<file path="src/rtl/rs_syndrome_serial_if.sv">
// -----------------------------------------------------------------------------
// rs_syndrome_serial_if
//   Symbol-stream and syndrome-result handshake bundle for rs_syndrome_serial.
//   Parameters:
//     SYMBOL_WIDTH  bits per GF symbol
//     NSYN          number of syndromes carried on syn
//   Signals:
//     in_sym / in_valid / in_ready     received-symbol stream (producer -> block)
//     syn / syn_zero / out_valid       completed syndrome vector (block -> consumer)
//     out_ready                        consumer takes syn this cycle
//   Modports:
//     master  producer/consumer side (testbench or surrounding datapath)
//     slave   the syndrome calculator itself
// -----------------------------------------------------------------------------
interface rs_syndrome_serial_if #(
    parameter int SYMBOL_WIDTH = 8,
    parameter int NSYN         = 2
);
    logic [SYMBOL_WIDTH-1:0]      in_sym;
    logic                         in_valid;
    logic                         in_ready;
    logic [NSYN*SYMBOL_WIDTH-1:0] syn;
    logic                         syn_zero;
    logic                         out_valid;
    logic                         out_ready;

    modport master (
        output in_sym, in_valid, out_ready,
        input  in_ready, syn, syn_zero, out_valid
    );

    modport slave (
        input  in_sym, in_valid, out_ready,
        output in_ready, syn, syn_zero, out_valid
    );
endinterface

</file>
<file path="src/rtl/rs_syndrome_serial.sv">
// -----------------------------------------------------------------------------
// rs_syndrome_serial
//   Streaming Reed-Solomon syndrome calculator over GF(2^SYMBOL_WIDTH).
//   Takes one received symbol per accepted transfer, highest-degree coefficient
//   first, and evaluates S_j = v(alpha^(FCR+j-1)), j = 1..N-K, by Horner
//   accumulation. The finished syndrome vector sits in a one-deep output buffer
//   with a valid/ready handshake.
//
//   Ports:
//     clk        rising-edge clock
//     reset      asynchronous active-low reset
//     bus        rs_syndrome_serial_if.slave (in_sym/in_valid/in_ready,
//                syn/syn_zero/out_valid/out_ready); S_1 in syn[m-1:0]
//     err_count  16-bit saturating count of completions with a nonzero
//                syndrome vector; present only when RS_SYN_ERR_CNT_EN is defined
//
//   Optional feature macro: RS_SYN_ERR_CNT_EN
// -----------------------------------------------------------------------------
module rs_syndrome_serial #(
    parameter int                    SYMBOL_WIDTH = 8,
    parameter int                    N            = 18,
    parameter int                    K            = 16,
    parameter logic [SYMBOL_WIDTH:0] PRIM_POLY    = 'h11D,
    parameter int                    FCR          = 1
) (
    input logic                 clk,
    input logic                 reset,
    rs_syndrome_serial_if.slave bus
`ifdef RS_SYN_ERR_CNT_EN
    ,
    output logic [15:0]         err_count
`endif
);
    localparam int M     = SYMBOL_WIDTH;
    localparam int NSYN  = N - K;
    localparam int CNT_W = (N > 1) ? $clog2(N) : 1;
    localparam logic [CNT_W-1:0] LAST = CNT_W'(N - 1);

    // Multiply by alpha (x) modulo the primitive polynomial.
    function automatic logic [M-1:0] xtime(input logic [M-1:0] x);
        return {x[M-2:0], 1'b0} ^ (x[M-1] ? PRIM_POLY[M-1:0] : '0);
    endfunction

    // Shift-and-add GF multiply; with b a constant this reduces to an XOR network.
    function automatic logic [M-1:0] gf_mul(input logic [M-1:0] a, input logic [M-1:0] b);
        logic [M-1:0] p;
        logic [M-1:0] x;
        p = '0;
        x = a;
        for (int i = 0; i < M; i++) begin
            if (b[i]) p = p ^ x;
            x = xtime(x);
        end
        return p;
    endfunction

    // alpha^e, evaluated at elaboration for the root constants.
    function automatic logic [M-1:0] alpha_pow(input int e);
        logic [M-1:0] r;
        int           n;
        r = {{(M-1){1'b0}}, 1'b1};
        n = e % ((1 << M) - 1);
        for (int i = 0; i < n; i++) r = xtime(r);
        return r;
    endfunction

    logic [CNT_W-1:0]          sym_cnt;
    logic [NSYN-1:0][M-1:0]    acc;
    logic [NSYN-1:0][M-1:0]    acc_next;
    logic [NSYN-1:0][M-1:0]    syn_q;
    logic                      syn_zero_q;
    logic                      out_valid_q;
    logic                      last;
    logic                      xfer;
    logic                      done;

    assign last = (sym_cnt == LAST);

    // Only the final symbol of a codeword can stall: it needs the output buffer free.
    assign bus.in_ready = !(last && out_valid_q && !bus.out_ready);
    assign xfer         = bus.in_valid && bus.in_ready;
    assign done         = xfer && last;

    // Horner step per syndrome; the first symbol of a codeword seeds the
    // accumulator directly, so nothing from the previous codeword leaks in.
    for (genvar j = 0; j < NSYN; j++) begin : g_root
        localparam logic [M-1:0] ROOT = alpha_pow(FCR + j);
        assign acc_next[j] = (sym_cnt == '0) ? bus.in_sym
                                             : (gf_mul(acc[j], ROOT) ^ bus.in_sym);
    end

    // NOTE: state updates use <= so every flop samples pre-edge values;
    // blocking assignments here would chain updates within one edge.
    always_ff @(posedge clk or negedge reset) begin
        if (!reset) begin
            sym_cnt     <= '0;
            // NOTE: the accumulators and syn buffer are a handful of flops, not a
            // RAM, so they take the async reset like any other register.
            acc         <= '0;
            syn_q       <= '0;
            syn_zero_q  <= 1'b0;
            out_valid_q <= 1'b0;
        end else begin
            if (xfer) begin
                acc     <= acc_next;
                sym_cnt <= last ? '0 : sym_cnt + 1'b1;
            end
            // A new completion takes priority over consumption so back-to-back
            // codewords keep out_valid high while fresh data loads.
            if (done) begin
                syn_q       <= acc_next;
                syn_zero_q  <= (acc_next == '0);
                out_valid_q <= 1'b1;
            end else if (out_valid_q && bus.out_ready) begin
                out_valid_q <= 1'b0;
            end
        end
    end

    assign bus.syn       = syn_q;
    assign bus.syn_zero  = syn_zero_q;
    assign bus.out_valid = out_valid_q;

`ifdef RS_SYN_ERR_CNT_EN
    always_ff @(posedge clk or negedge reset) begin
        if (!reset) begin
            err_count <= '0;
        end else if (done && (acc_next != '0) && (err_count != 16'hFFFF)) begin
            err_count <= err_count + 16'd1;
        end
    end
`endif

endmodule
</file>
<file path="src/flat_wrapper.sv">
// flat-port wrapper written by rule: the top's interface ports become plain ports
module rs_syndrome_serial_flat 
#(
    parameter int                    SYMBOL_WIDTH = 8,
    parameter int                    N            = 18,
    parameter int                    K            = 16,
    parameter logic [SYMBOL_WIDTH:0] PRIM_POLY    = 'h11D,
    parameter int                    FCR          = 1
)
  (clk, reset, bus_in_sym, bus_in_valid, bus_out_ready, bus_in_ready, bus_syn, bus_syn_zero, bus_out_valid);
  rs_syndrome_serial_if #(.SYMBOL_WIDTH(SYMBOL_WIDTH)) bus_i ();
  input logic clk;
  input logic reset;
  input wire logic [$bits(bus_i.in_sym)-1:0] bus_in_sym;
  input wire logic [$bits(bus_i.in_valid)-1:0] bus_in_valid;
  input wire logic [$bits(bus_i.out_ready)-1:0] bus_out_ready;
  output wire logic [$bits(bus_i.in_ready)-1:0] bus_in_ready;
  output wire logic [$bits(bus_i.syn)-1:0] bus_syn;
  output wire logic [$bits(bus_i.syn_zero)-1:0] bus_syn_zero;
  output wire logic [$bits(bus_i.out_valid)-1:0] bus_out_valid;
  assign bus_i.in_sym = bus_in_sym;
  assign bus_i.in_valid = bus_in_valid;
  assign bus_i.out_ready = bus_out_ready;
  assign bus_in_ready = bus_i.in_ready;
  assign bus_syn = bus_i.syn;
  assign bus_syn_zero = bus_i.syn_zero;
  assign bus_out_valid = bus_i.out_valid;
  rs_syndrome_serial #(.SYMBOL_WIDTH(SYMBOL_WIDTH), .N(N), .K(K), .PRIM_POLY(PRIM_POLY), .FCR(FCR)) u_core (.clk(clk), .reset(reset), .bus(bus_i));
endmodule
</file>
<file path="config.mk">
export PLATFORM = asap7
export DESIGN_NAME = rs_syndrome_serial_flat
export DESIGN_NICKNAME = d
export VERILOG_FILES = /design/src/rtl/rs_syndrome_serial_if.sv /design/src/rtl/rs_syndrome_serial.sv /design/src/flat_wrapper.sv
export SDC_FILE = /design/constraint.sdc
export NUM_CORES = 1
export LEC_CHECK = 0
export ABC_AREA = 1
export ABC_CLOCK_PERIOD_IN_PS = 890
export BUFFER_PORTS_ARGS = -buffer_cell BUFx2_ASAP7_75t_R
export CORE_MARGIN = 1
export CORE_UTILIZATION = 45
export CORNER = WC
export DETAILED_ROUTE_END_ITERATION = 10
export GPL_ROUTABILITY_DRIVEN = 0
export GPL_TIMING_DRIVEN = 0
export PLACE_DENSITY = 0.72
export SYNTH_ARGS = -nofsm -noshare
export SYNTH_HDL_FRONTEND = slang
export SYNTH_SLANG_ARGS = --single-unit
</file>
<file path="constraint.sdc">
# times in ps, capacitances in fF
create_clock -name clk -period 890 [get_ports clk]
set_input_delay 44.5 -clock clk [delete_from_list [all_inputs] [get_ports clk]]
set_output_delay 44.5 -clock clk [all_outputs]
set_load 0.5 [all_outputs]
</file>
==> impl_metrics.tcl, run 1 <==
set metrics [dict create \
    period_share 0.576 \
    setup-tns-final_ps 0 \
    path_class "reg -> out" \
    cts.path.max_buffers 2 \
    crit_chain "NAND2x2, NOR2x1, AND3x1, INVx2, BUFx2, BUFx2" \
    p_total_mw 0.229 \
    fp.dieH_um 10.8 \
    fin_skew_ps 7.43 \
    cp_max_fo 10 \
    fp.dieW_um 10.8 \
    initial_core_util 0.464 \
    maxCapViolations 0 \
    cts_buffers 5 \
    grt_pass1_vias 2086 \
    fill_cells 443 \
    pwr_density_cell_nw_per_um2 5500 \
    track_usage 0.0661 \
    drive_gt1_frac 0.276 \
    m3_length_um 280 \
    regArea_um2 14.8 \
    combPwrFrac 0.558 \
    syn_area_per_cell_um2 0.143 \
    grt_max_degree 40 \
    synth.distinct_cells 25 \
    tightest_slew_ps 260 \
    vias 2196 \
    hpwlAfterDp_um 455 \
    yosysSeqAreaShare 0.422 \
    crit_required_ps 846 \
    cts_root_buffer "BUFx2" \
    multiInputGateArea_um2 17.8 \
    nets 333 \
    cp.arrival_ps 468 \
    r2r_slack_ps 434 \
    syn-cell-area_um2 35.0 \
    rr_endpoint "u_core.bus.syn_zero" \
    worstRegToRegCells 8 \
    drc_errors 0 \
    m2_length_um 226 \
    path_clk_slew_ps 56 \
    min_period_ps 513 \
    wire_per_inst_um 1.49 \
    finalHoldViolCount 0 \
    status "finished, final reports clean" \
    p_leak_nw 375 \
    end_kind "primary output" \
    antenna_cells 0 \
    ir_drop_uv 1370 \
    netlist_instances 245 \
    first_pass_iters 2 \
    path_common_cell "BUFx2" \
    io_buffer_count 30 \
    fp-row-count 32 \
    fmax_ghz 1.95 \
    place_inst 377 \
    dieArea_um2 117 \
    final-setup-viol-count 0 \
    initialDrtViolationCount 80 \
    slowest_stage "DFFASRHQNx1" \
    swShare 0.397 \
    seqPwrFrac 0.333 \
    yosysWarnings 1 \
    clk-insertion-delay-late_ps 79 \
    grt_pass1_wl_um 958 \
    switchingPower_mw 0.0909 \
    viasPerCell 5.69 \
    slew_violations 0 \
    totalWireLength_um 577 \
    crit_path_start_kind "flip-flop" \
    hp-class "in -> async" \
    fin_cells 386 \
    area_delta_synth_final_pct 18.9 \
    grt_overflow_total 0 \
    cts_tree "built" \
    wl_m4_um 47 \
    synth.ff_latch_count 39 \
    crit_path_max_incr_delay_ps 132 \
    intPower_mw 0.138 \
    cts_sinks 39 \
    rr_startpoint "u_core.sym_cnt[1]" \
    rsz0062_at_grt "no" \
    relSlewSlack 0.187 \
    io_pins 31 \
    p_clk_frac 0.109 \
    antenna_left 0 \
    coreArea_um2 75.6 \
    htreeDepth 2 \
    cts-resized-gates 0 \
]
-- worst max path at each step --
stage,startpoint,end,slack [ps],depth (start not counted)
finish,u_core.sym_cnt[2],bus_in_ready,377,6
floorplan,u_core.sym_cnt[1],u_core.bus.syn_zero,471,8
global route,u_core.sym_cnt[2],bus_in_ready,357,6
detailed placement,u_core.sym_cnt[1],u_core.bus.syn_zero,442,8
global placement,u_core.sym_cnt[1],u_core.bus.syn_zero,445,8
CTS,u_core.sym_cnt[2],bus_in_ready,376,6
-- registers in the layout (all words and copies together), names as in the netlist --
register,count
u_core.acc,16
u_core.bus.syn,16
u_core.sym_cnt,5
u_core.bus.out_valid,1
u_core.bus.syn_zero,1
-- layout make-up --
cell class / count / area share
buffer: 8 / 0.0193
clock buffer: 7 / 0.0179
clock inverter: 1 / 0.00175
inverter: 35 / 0.0378
multi-input combinational: 162 / 0.428
sequential: 39 / 0.355
tap: 64 / 0.0448
tie: 39 / 0.0410
timing repair buffer: 31 / 0.0543
-- stage by stage --
step	setup WS [ps]	util	hold slack, ps	cell area, um2
after CTS	376	0.551	7.35	41.6
final	377	0.551	7.83	41.6
after global routing	357	0.551	6.98	41.6
after floorplan	471	-	16.3	36.7
after detailed placement	442	0.539	86.2	40.8
after global placement	445	0.539	85.6	40.8
-- critical path, delay by kind of cell (launching register included) --
family | cells | cell delay (ps)
DFF | 1 | 132
and+or+nand+nor | 3 | 141
buffers and inverters | 3 | 113
-- power groups by stage --
stage / clock [mW] / sequential [mW] / combinational (mW)
after detailed placement: 0 / 0.0776 / 0.129
after global placement: 0 / 0.0774 / 0.128
final: 0.0250 / 0.0763 / 0.128
after global routing: 0.0268 / 0.0777 / 0.135
after floorplan: 0 / 0.0759 / 0.110
after CTS: 0.0256 / 0.0765 / 0.129
-- cell usage after synthesis --
cell type	instances	area, um2
AND2x2	5	0.437
TIEHIx1	1	0.0437
OR4x1	1	0.102
INVx2	3	0.175
BUFx2	3	0.219
NAND2x2	4	0.583
OR3x1	2	0.175
AND3x1	5	0.437
NOR2x2	5	0.729
XNOR2x2	3	0.481
XOR2x2	20	3.21
NOR3x1	1	0.160
XOR2x1	3	0.525
AOI21x1	3	0.350
NAND2x1	14	1.22
BUFx3	2	0.175
NOR2x1	43	3.76
OAI21x1	16	1.87
BUFx4f	1	0.117
DFFASRHQNx1	39	14.8
NAND3x2	2	0.583
BUFx6f	2	0.292
NAND3x1	2	0.321
INVx1	32	1.40
AO21x1	33	2.89
-- per-layer routing --
metal / share of wire / GRT usage / vias up
M4: 0.081 / 0.0175 / 21
M6: 0 / 0 / 0
M5: 0.038 / 0.0230 / 0
M7: 0 / 0 / -
M3: 0.49 / 0.129 / 91
M2: 0.39 / 0.154 / 1222
M1: - / - / 862
-- cell usage in the layout, fill, tap and decap left out --
| cell | instances |
|---|---|
| XNOR2x2 | 3 |
| NAND3x2 | 2 |
| OAI21x1 | 16 |
| BUFx8 | 1 |
| NOR2x2 | 5 |
| BUFx3 | 2 |
| INVx1 | 32 |
| XOR2x2 | 20 |
| DFFASRHQNx1 | 39 |
| NAND2x1 | 14 |
| AND2x2 | 5 |
| OR3x1 | 2 |
| OR4x1 | 1 |
| XOR2x1 | 3 |
| TIEHIx1 | 39 |
| NAND3x1 | 2 |
| AOI21x1 | 3 |
| BUFx4f | 1 |
| AND3x1 | 5 |
| NOR2x1 | 43 |
| NOR3x1 | 1 |
| INVx2 | 3 |
| BUFx2 | 39 |
| INVx3 | 1 |
| BUFx6f | 2 |
| AO21x1 | 33 |
| NAND2x2 | 4 |
| BUFx10 | 1 |
-- kinds of logic after synthesis --
group                     after synthesis  share of synthesized area
other                                   1                    0.00125
and+or+nand+nor                        84                      0.243
buffers and inverters                  43                     0.0678
xor gates and xnor gates               26                      0.120
AOI/OAI and AO/OA                      52                      0.146
DFF                                    39                      0.422
-- repair_timing --
item | 4_1_cts | 5_1_grt
hold endpoints to repair | 1 | 0
hold buffers | 1 | 0
setup buffers | 0 | 0
No activity file was read; power rests on OpenSTA's default activity.
==> run 2, diff against run 1 <==
--- a/config.mk
+++ b/config.mk
@@ -6,7 +6,7 @@
 export NUM_CORES = 1
 export LEC_CHECK = 0
 export ABC_AREA = 1
-export ABC_CLOCK_PERIOD_IN_PS = 890
+export ABC_CLOCK_PERIOD_IN_PS = 530
 export BUFFER_PORTS_ARGS = -buffer_cell BUFx2_ASAP7_75t_R
 export CORE_MARGIN = 1
 export CORE_UTILIZATION = 45
==> constraint.sdc (replaced) <==
# times in ps, capacitances in fF
create_clock -name clk -period 530 [get_ports clk]
set_input_delay 26.5 -clock clk [delete_from_list [all_inputs] [get_ports clk]]
set_output_delay 26.5 -clock clk [all_outputs]
set_load 0.5 [all_outputs]
==> impl_metrics.tcl, run 2 (synthesis gave the netlist of run 1 again) <==
set metrics [dict create \
    layout_common_cells "BUFx2, NOR2x1, DFFASRHQNx1, TIEHIx1, AO21x1" \
    seqPwrFrac 0.333 \
    slew_violations 0 \
    io_pins 31 \
    p_total_mw 0.385 \
    maxCapViolations 0 \
    period_share 0.933 \
    fill_cells 442 \
    cts_sinks 39 \
    swShare 0.397 \
    cts_buffers 5 \
    tightest_slew_ps 264 \
    combPwrFrac 0.558 \
    grt_pass1_wl_um 961 \
    initialDrtViolationCount 67 \
    cts_root_buffer "BUFx2" \
    path_clk_slew_ps 56 \
    first_pass_iters 2 \
    viasPerCell 5.64 \
    crit_required_ps 503 \
    vias 2215 \
    wire_per_inst_um 1.47 \
    crit_start "u_core.sym_cnt[2]" \
    finalHoldViolCount 0 \
    io_buffer_count 30 \
    fp.dieH_um 10.8 \
    relSlewSlack 0.175 \
    grt_pass1_vias 2094 \
    setup-tns-final_ps 0 \
    status "finished, final reports clean" \
    antenna_cells 0 \
    nets 340 \
    end_kind "primary output" \
    rr_startpoint "u_core.sym_cnt[1]" \
    fin_skew_ps 7.47 \
    crit_path_start_kind "flip-flop" \
    layout_commonest_cell "BUFx2" \
    min-delay-start "bus_in_sym[1]" \
    antenna_left 0 \
    drive_gt1_frac 0.292 \
    cts-resized-gates 0 \
    area_delta_synth_final_pct 20.3 \
    grt_overflow_total 0 \
    cp_max_fo 10 \
    intPower_mw 0.232 \
    p_leak_nw 381 \
    p_clk_frac 0.109 \
    fmax_ghz 2.02 \
    final-setup-viol-count 0 \
    min_period_ps 495 \
    clk-insertion-delay-late_ps 79 \
    cts.path.max_buffers 2 \
    track_usage 0.0662 \
    htreeDepth 2 \
    path_class "reg -> out" \
    totalWireLength_um 579 \
    hpwlAfterDp_um 455 \
    coreArea_um2 75.6 \
    dieArea_um2 117 \
    fp.dieW_um 10.8 \
    grt_max_degree 40 \
    cts_tree "built" \
    initial_core_util 0.464 \
    rsz0062_at_grt "no" \
    fp-row-count 32 \
    cp.arrival_ps 468 \
    drc_errors 0 \
    switchingPower_mw 0.153 \
    pwr_density_cell_nw_per_um2 9140 \
    ir_drop_uv 2290 \
    hp-class "in -> reg" \
]
-- run 2: cell types whose count changed in the layout (fill, tap and decap cells not counted) --
cell / change
BUFx2: +7
-- run 2: routing by layer --
metal	global-route usage	vias to the layer above	wire length, um
M1	-	876	-
M2	0.154	1233	228
M3	0.130	85	285
M4	0.0168	21	45
M5	0.0222	0	20
M6	0	0	0
M7	0	-	0
-- run 2: final timing paths --
check	end	slack (ps)	cells past startpoint
min reg2reg	u_core.bus.syn[12]	84	1
max reg2reg	u_core.bus.syn_zero	73	8
min in group asynchronous	u_core.sym_cnt[2]	11	2
max in group asynchronous	u_core.bus.syn[6]	452	2
max	bus_in_ready	35	6
min	u_core.acc[1]	10	4
-- run 2: power by group through the flow --
stage          clock network, mW  registers, mW  logic (mW)
2_1_floorplan                  0          0.127       0.185
3_3_place_gp                   0          0.130       0.214
3_5_place_dp                   0          0.130       0.216
4_1_cts                   0.0430          0.128       0.217
5_1_grt                   0.0450          0.130       0.227
6_report                  0.0420          0.128       0.215
-- run 2: timing repair --
action | in CTS | in global routing
hold buffers | 8 | 0
setup buffers | 0 | 0
hold endpoints to repair | 52 | 0
-- run 2: layout make-up --
class / instances / area (um2) / area share
timing repair buffer: 38 / 2.77 / 0.0657
clock inverter: 1 / 0.0729 / 0.00173
tap: 64 / 1.87 / 0.0443
tie: 39 / 1.71 / 0.0405
inverter: 35 / 1.57 / 0.0374
multi-input combinational: 162 / 17.8 / 0.423
clock buffer: 7 / 0.744 / 0.0176
buffer: 8 / 0.802 / 0.0190
sequential: 39 / 14.8 / 0.351
-- run 2: through the flow --
stage | cells | utilization | hold WS, ps | instance area, um2 | worst slack [ps]
final | 393 | 0.558 | 9.55 | 42.2 | 35.4
after CTS | 393 | 0.558 | 5.58 | 42.2 | 34.1
after global routing | 393 | 0.558 | 9.05 | 42.2 | 14.9
after detailed placement | 377 | 0.539 | 75.0 | 40.8 | 81.8
after global placement | 377 | 0.539 | 74.3 | 40.8 | 85.4
after floorplan | 283 | - | -1.75 | 36.7 | 111
-- run 2: worst max-delay path, cell delays in order, from the launching register on --
cell and delay (ps):
DFFASRHQNx1 132, NAND2x2 57, NOR2x1 38, AND3x1 46, INVx2 23, BUFx2 51, BUFx2 39
==> run 3, diff against run 2 <==
--- a/config.mk
+++ b/config.mk
@@ -11,10 +11,12 @@
 export CORE_MARGIN = 1
 export CORE_UTILIZATION = 45
 export CORNER = WC
+export CTS_BUF_LIST = BUFx8_ASAP7_75t_R
 export DETAILED_ROUTE_END_ITERATION = 10
 export GPL_ROUTABILITY_DRIVEN = 0
 export GPL_TIMING_DRIVEN = 0
 export PLACE_DENSITY = 0.72
+export SLEW_MARGIN = 40
 export SYNTH_ARGS = -nofsm -noshare
 export SYNTH_HDL_FRONTEND = slang
 export SYNTH_SLANG_ARGS = --single-unit
==> impl_metrics.tcl, run 3 (synthesis gave the netlist of run 1 again) <==
set metrics [dict create \
    grt_pass1_vias 2079 \
    cts-resized-gates 0 \
    coreArea_um2 75.6 \
    rr_startpoint "u_core.sym_cnt[1]" \
    maxCapViolations 0 \
    drive_gt1_frac 0.287 \
    hp-class "in -> reg" \
    fin_util 0.563 \
    cts_sinks 39 \
    slew_violations 0 \
    area_delta_synth_final_pct 21.6 \
    grt_overflow_total 0 \
    r2r_slack_ps 83 \
    crit_path_start_kind "flip-flop" \
    worst_slack_ps 57.5 \
    rsz0062_at_grt "no" \
    initial_core_util 0.464 \
    dieArea_um2 117 \
    antenna_cells 0 \
    path_class "reg -> out" \
    cts_setup_buffers 0 \
    drc_errors 0 \
    relSlewSlack 0.630 \
    worstRegToRegCells 8 \
    setup-tns-final_ps 0 \
    initialDrtViolationCount 104 \
    hold_depth 3 \
    period_share 0.892 \
    holdPathEnd "u_core.acc[9]" \
    io_buffer_count 30 \
    hpwlAfterDp_um 455 \
    crit_required_ps 503 \
    cp_max_fo 10 \
    min_period_ps 473 \
    htreeDepth 2 \
    fp.dieH_um 10.8 \
    fp-row-count 32 \
    finalHoldViolCount 0 \
    final_cell_area_um2 42.6 \
    antenna_left 0 \
    pre_cts_ws_ps 81.8 \
    grt_max_degree 40 \
    fill_cells 444 \
    fmax_ghz 2.12 \
    min-delay-start "bus_in_valid" \
    placed_area_um2 40.8 \
    fin_skew_ps 3.32 \
    p_leak_nw 393 \
    nets 338 \
    track_usage 0.0662 \
    viasPerCell 5.72 \
    status "finished, final reports clean" \
    tightest_slew_ps 118 \
    path_clk_slew_ps 24 \
    grt_pass1_wl_um 961 \
    cts_buffers 5 \
    layout_commonest_cell "NOR2x1" \
    cp.arrival_ps 446 \
    cts.path.max_buffers 2 \
    clk-insertion-delay-late_ps 68 \
    ir_drop_uv 2320 \
    layout_common_cells "NOR2x1, DFFASRHQNx1, TIEHIx1" \
    io_pins 31 \
    rr_endpoint "u_core.bus.syn_zero" \
    cts_root_buffer "BUFx8" \
    end_kind "primary output" \
    final-setup-viol-count 0 \
    cts_tree "built" \
    totalWireLength_um 588 \
    pwr_density_cell_nw_per_um2 9380 \
    fp.dieW_um 10.8 \
    cts-hold-fix-buffers 2 \
    vias 2238 \
    wire_per_inst_um 1.50 \
    first_pass_iters 2 \
]
[run 3: cell count changes in the layout (fill, tap and decap cells not counted)]
cell,delta
BUFx8,+5
BUFx2,-10
INVx2,+1
BUFx3,+1
BUFx6f,+1
[run 3: cell type report]
type                            instances  area (um2)  share of cell area
Sequential cell                        39        14.8               0.347
Clock buffer                            6        1.05              0.0246
Timing Repair Buffer                   36        2.84              0.0668
Multi-Input combinational cell        162        17.8               0.419
Tap cell                               64        1.87              0.0438
Tie cell                               39        1.71              0.0401
Inverter                               35        1.57              0.0370
Clock inverter                          2       0.131             0.00308
Buffer                                  8       0.802              0.0188
[run 3: power by group]
group          switching [mW]  internal (mW)  total (mW)
Combinational           0.108          0.108       0.216
Sequential             0.0236          0.105       0.129
Clock                  0.0237         0.0310      0.0547
Total                   0.155          0.244       0.400
[run 3: worst max-delay path by stage]
stage / startpoint / endpoint / slack [ps]
3_3_place_gp: u_core.sym_cnt[1] / u_core.bus.syn_zero / 85
4_1_cts: u_core.sym_cnt[2] / bus_in_ready / 58
5_1_grt: u_core.sym_cnt[2] / bus_in_ready / 42
6_report: u_core.sym_cnt[2] / bus_in_ready / 57
2_1_floorplan: u_core.sym_cnt[1] / u_core.bus.syn_zero / 111
3_5_place_dp: u_core.sym_cnt[1] / u_core.bus.syn_zero / 82
[run 3: critical path, cell delays in order, from the launching register on]
cell and delay (ps):
DFFASRHQNx1 122, NAND2x2 57, NOR2x1 38, AND3x1 46
INVx2 23, BUFx2 51, BUFx2 38
[run 3: per-layer routing]
layer | up-vias | wire, um | global-route usage
M4 | 20 | 47 | 0.0207
M5 | 0 | 20 | 0.0185
M3 | 86 | 288 | 0.129
M2 | 1260 | 231 | 0.155
M7 | - | 0 | 0
M6 | 0 | 0 | 0
M1 | 872 | - | -
[run 3: metrics by stage]
stage          total power, mW  hold WS [ps]  cells
2_1_floorplan            0.313         -1.75    283
3_3_place_gp             0.344          74.3    377
3_5_place_dp             0.346          64.8    377
4_1_cts                  0.402          12.0    387
5_1_grt                  0.416          15.9    391
6_report                 0.400          13.7    391
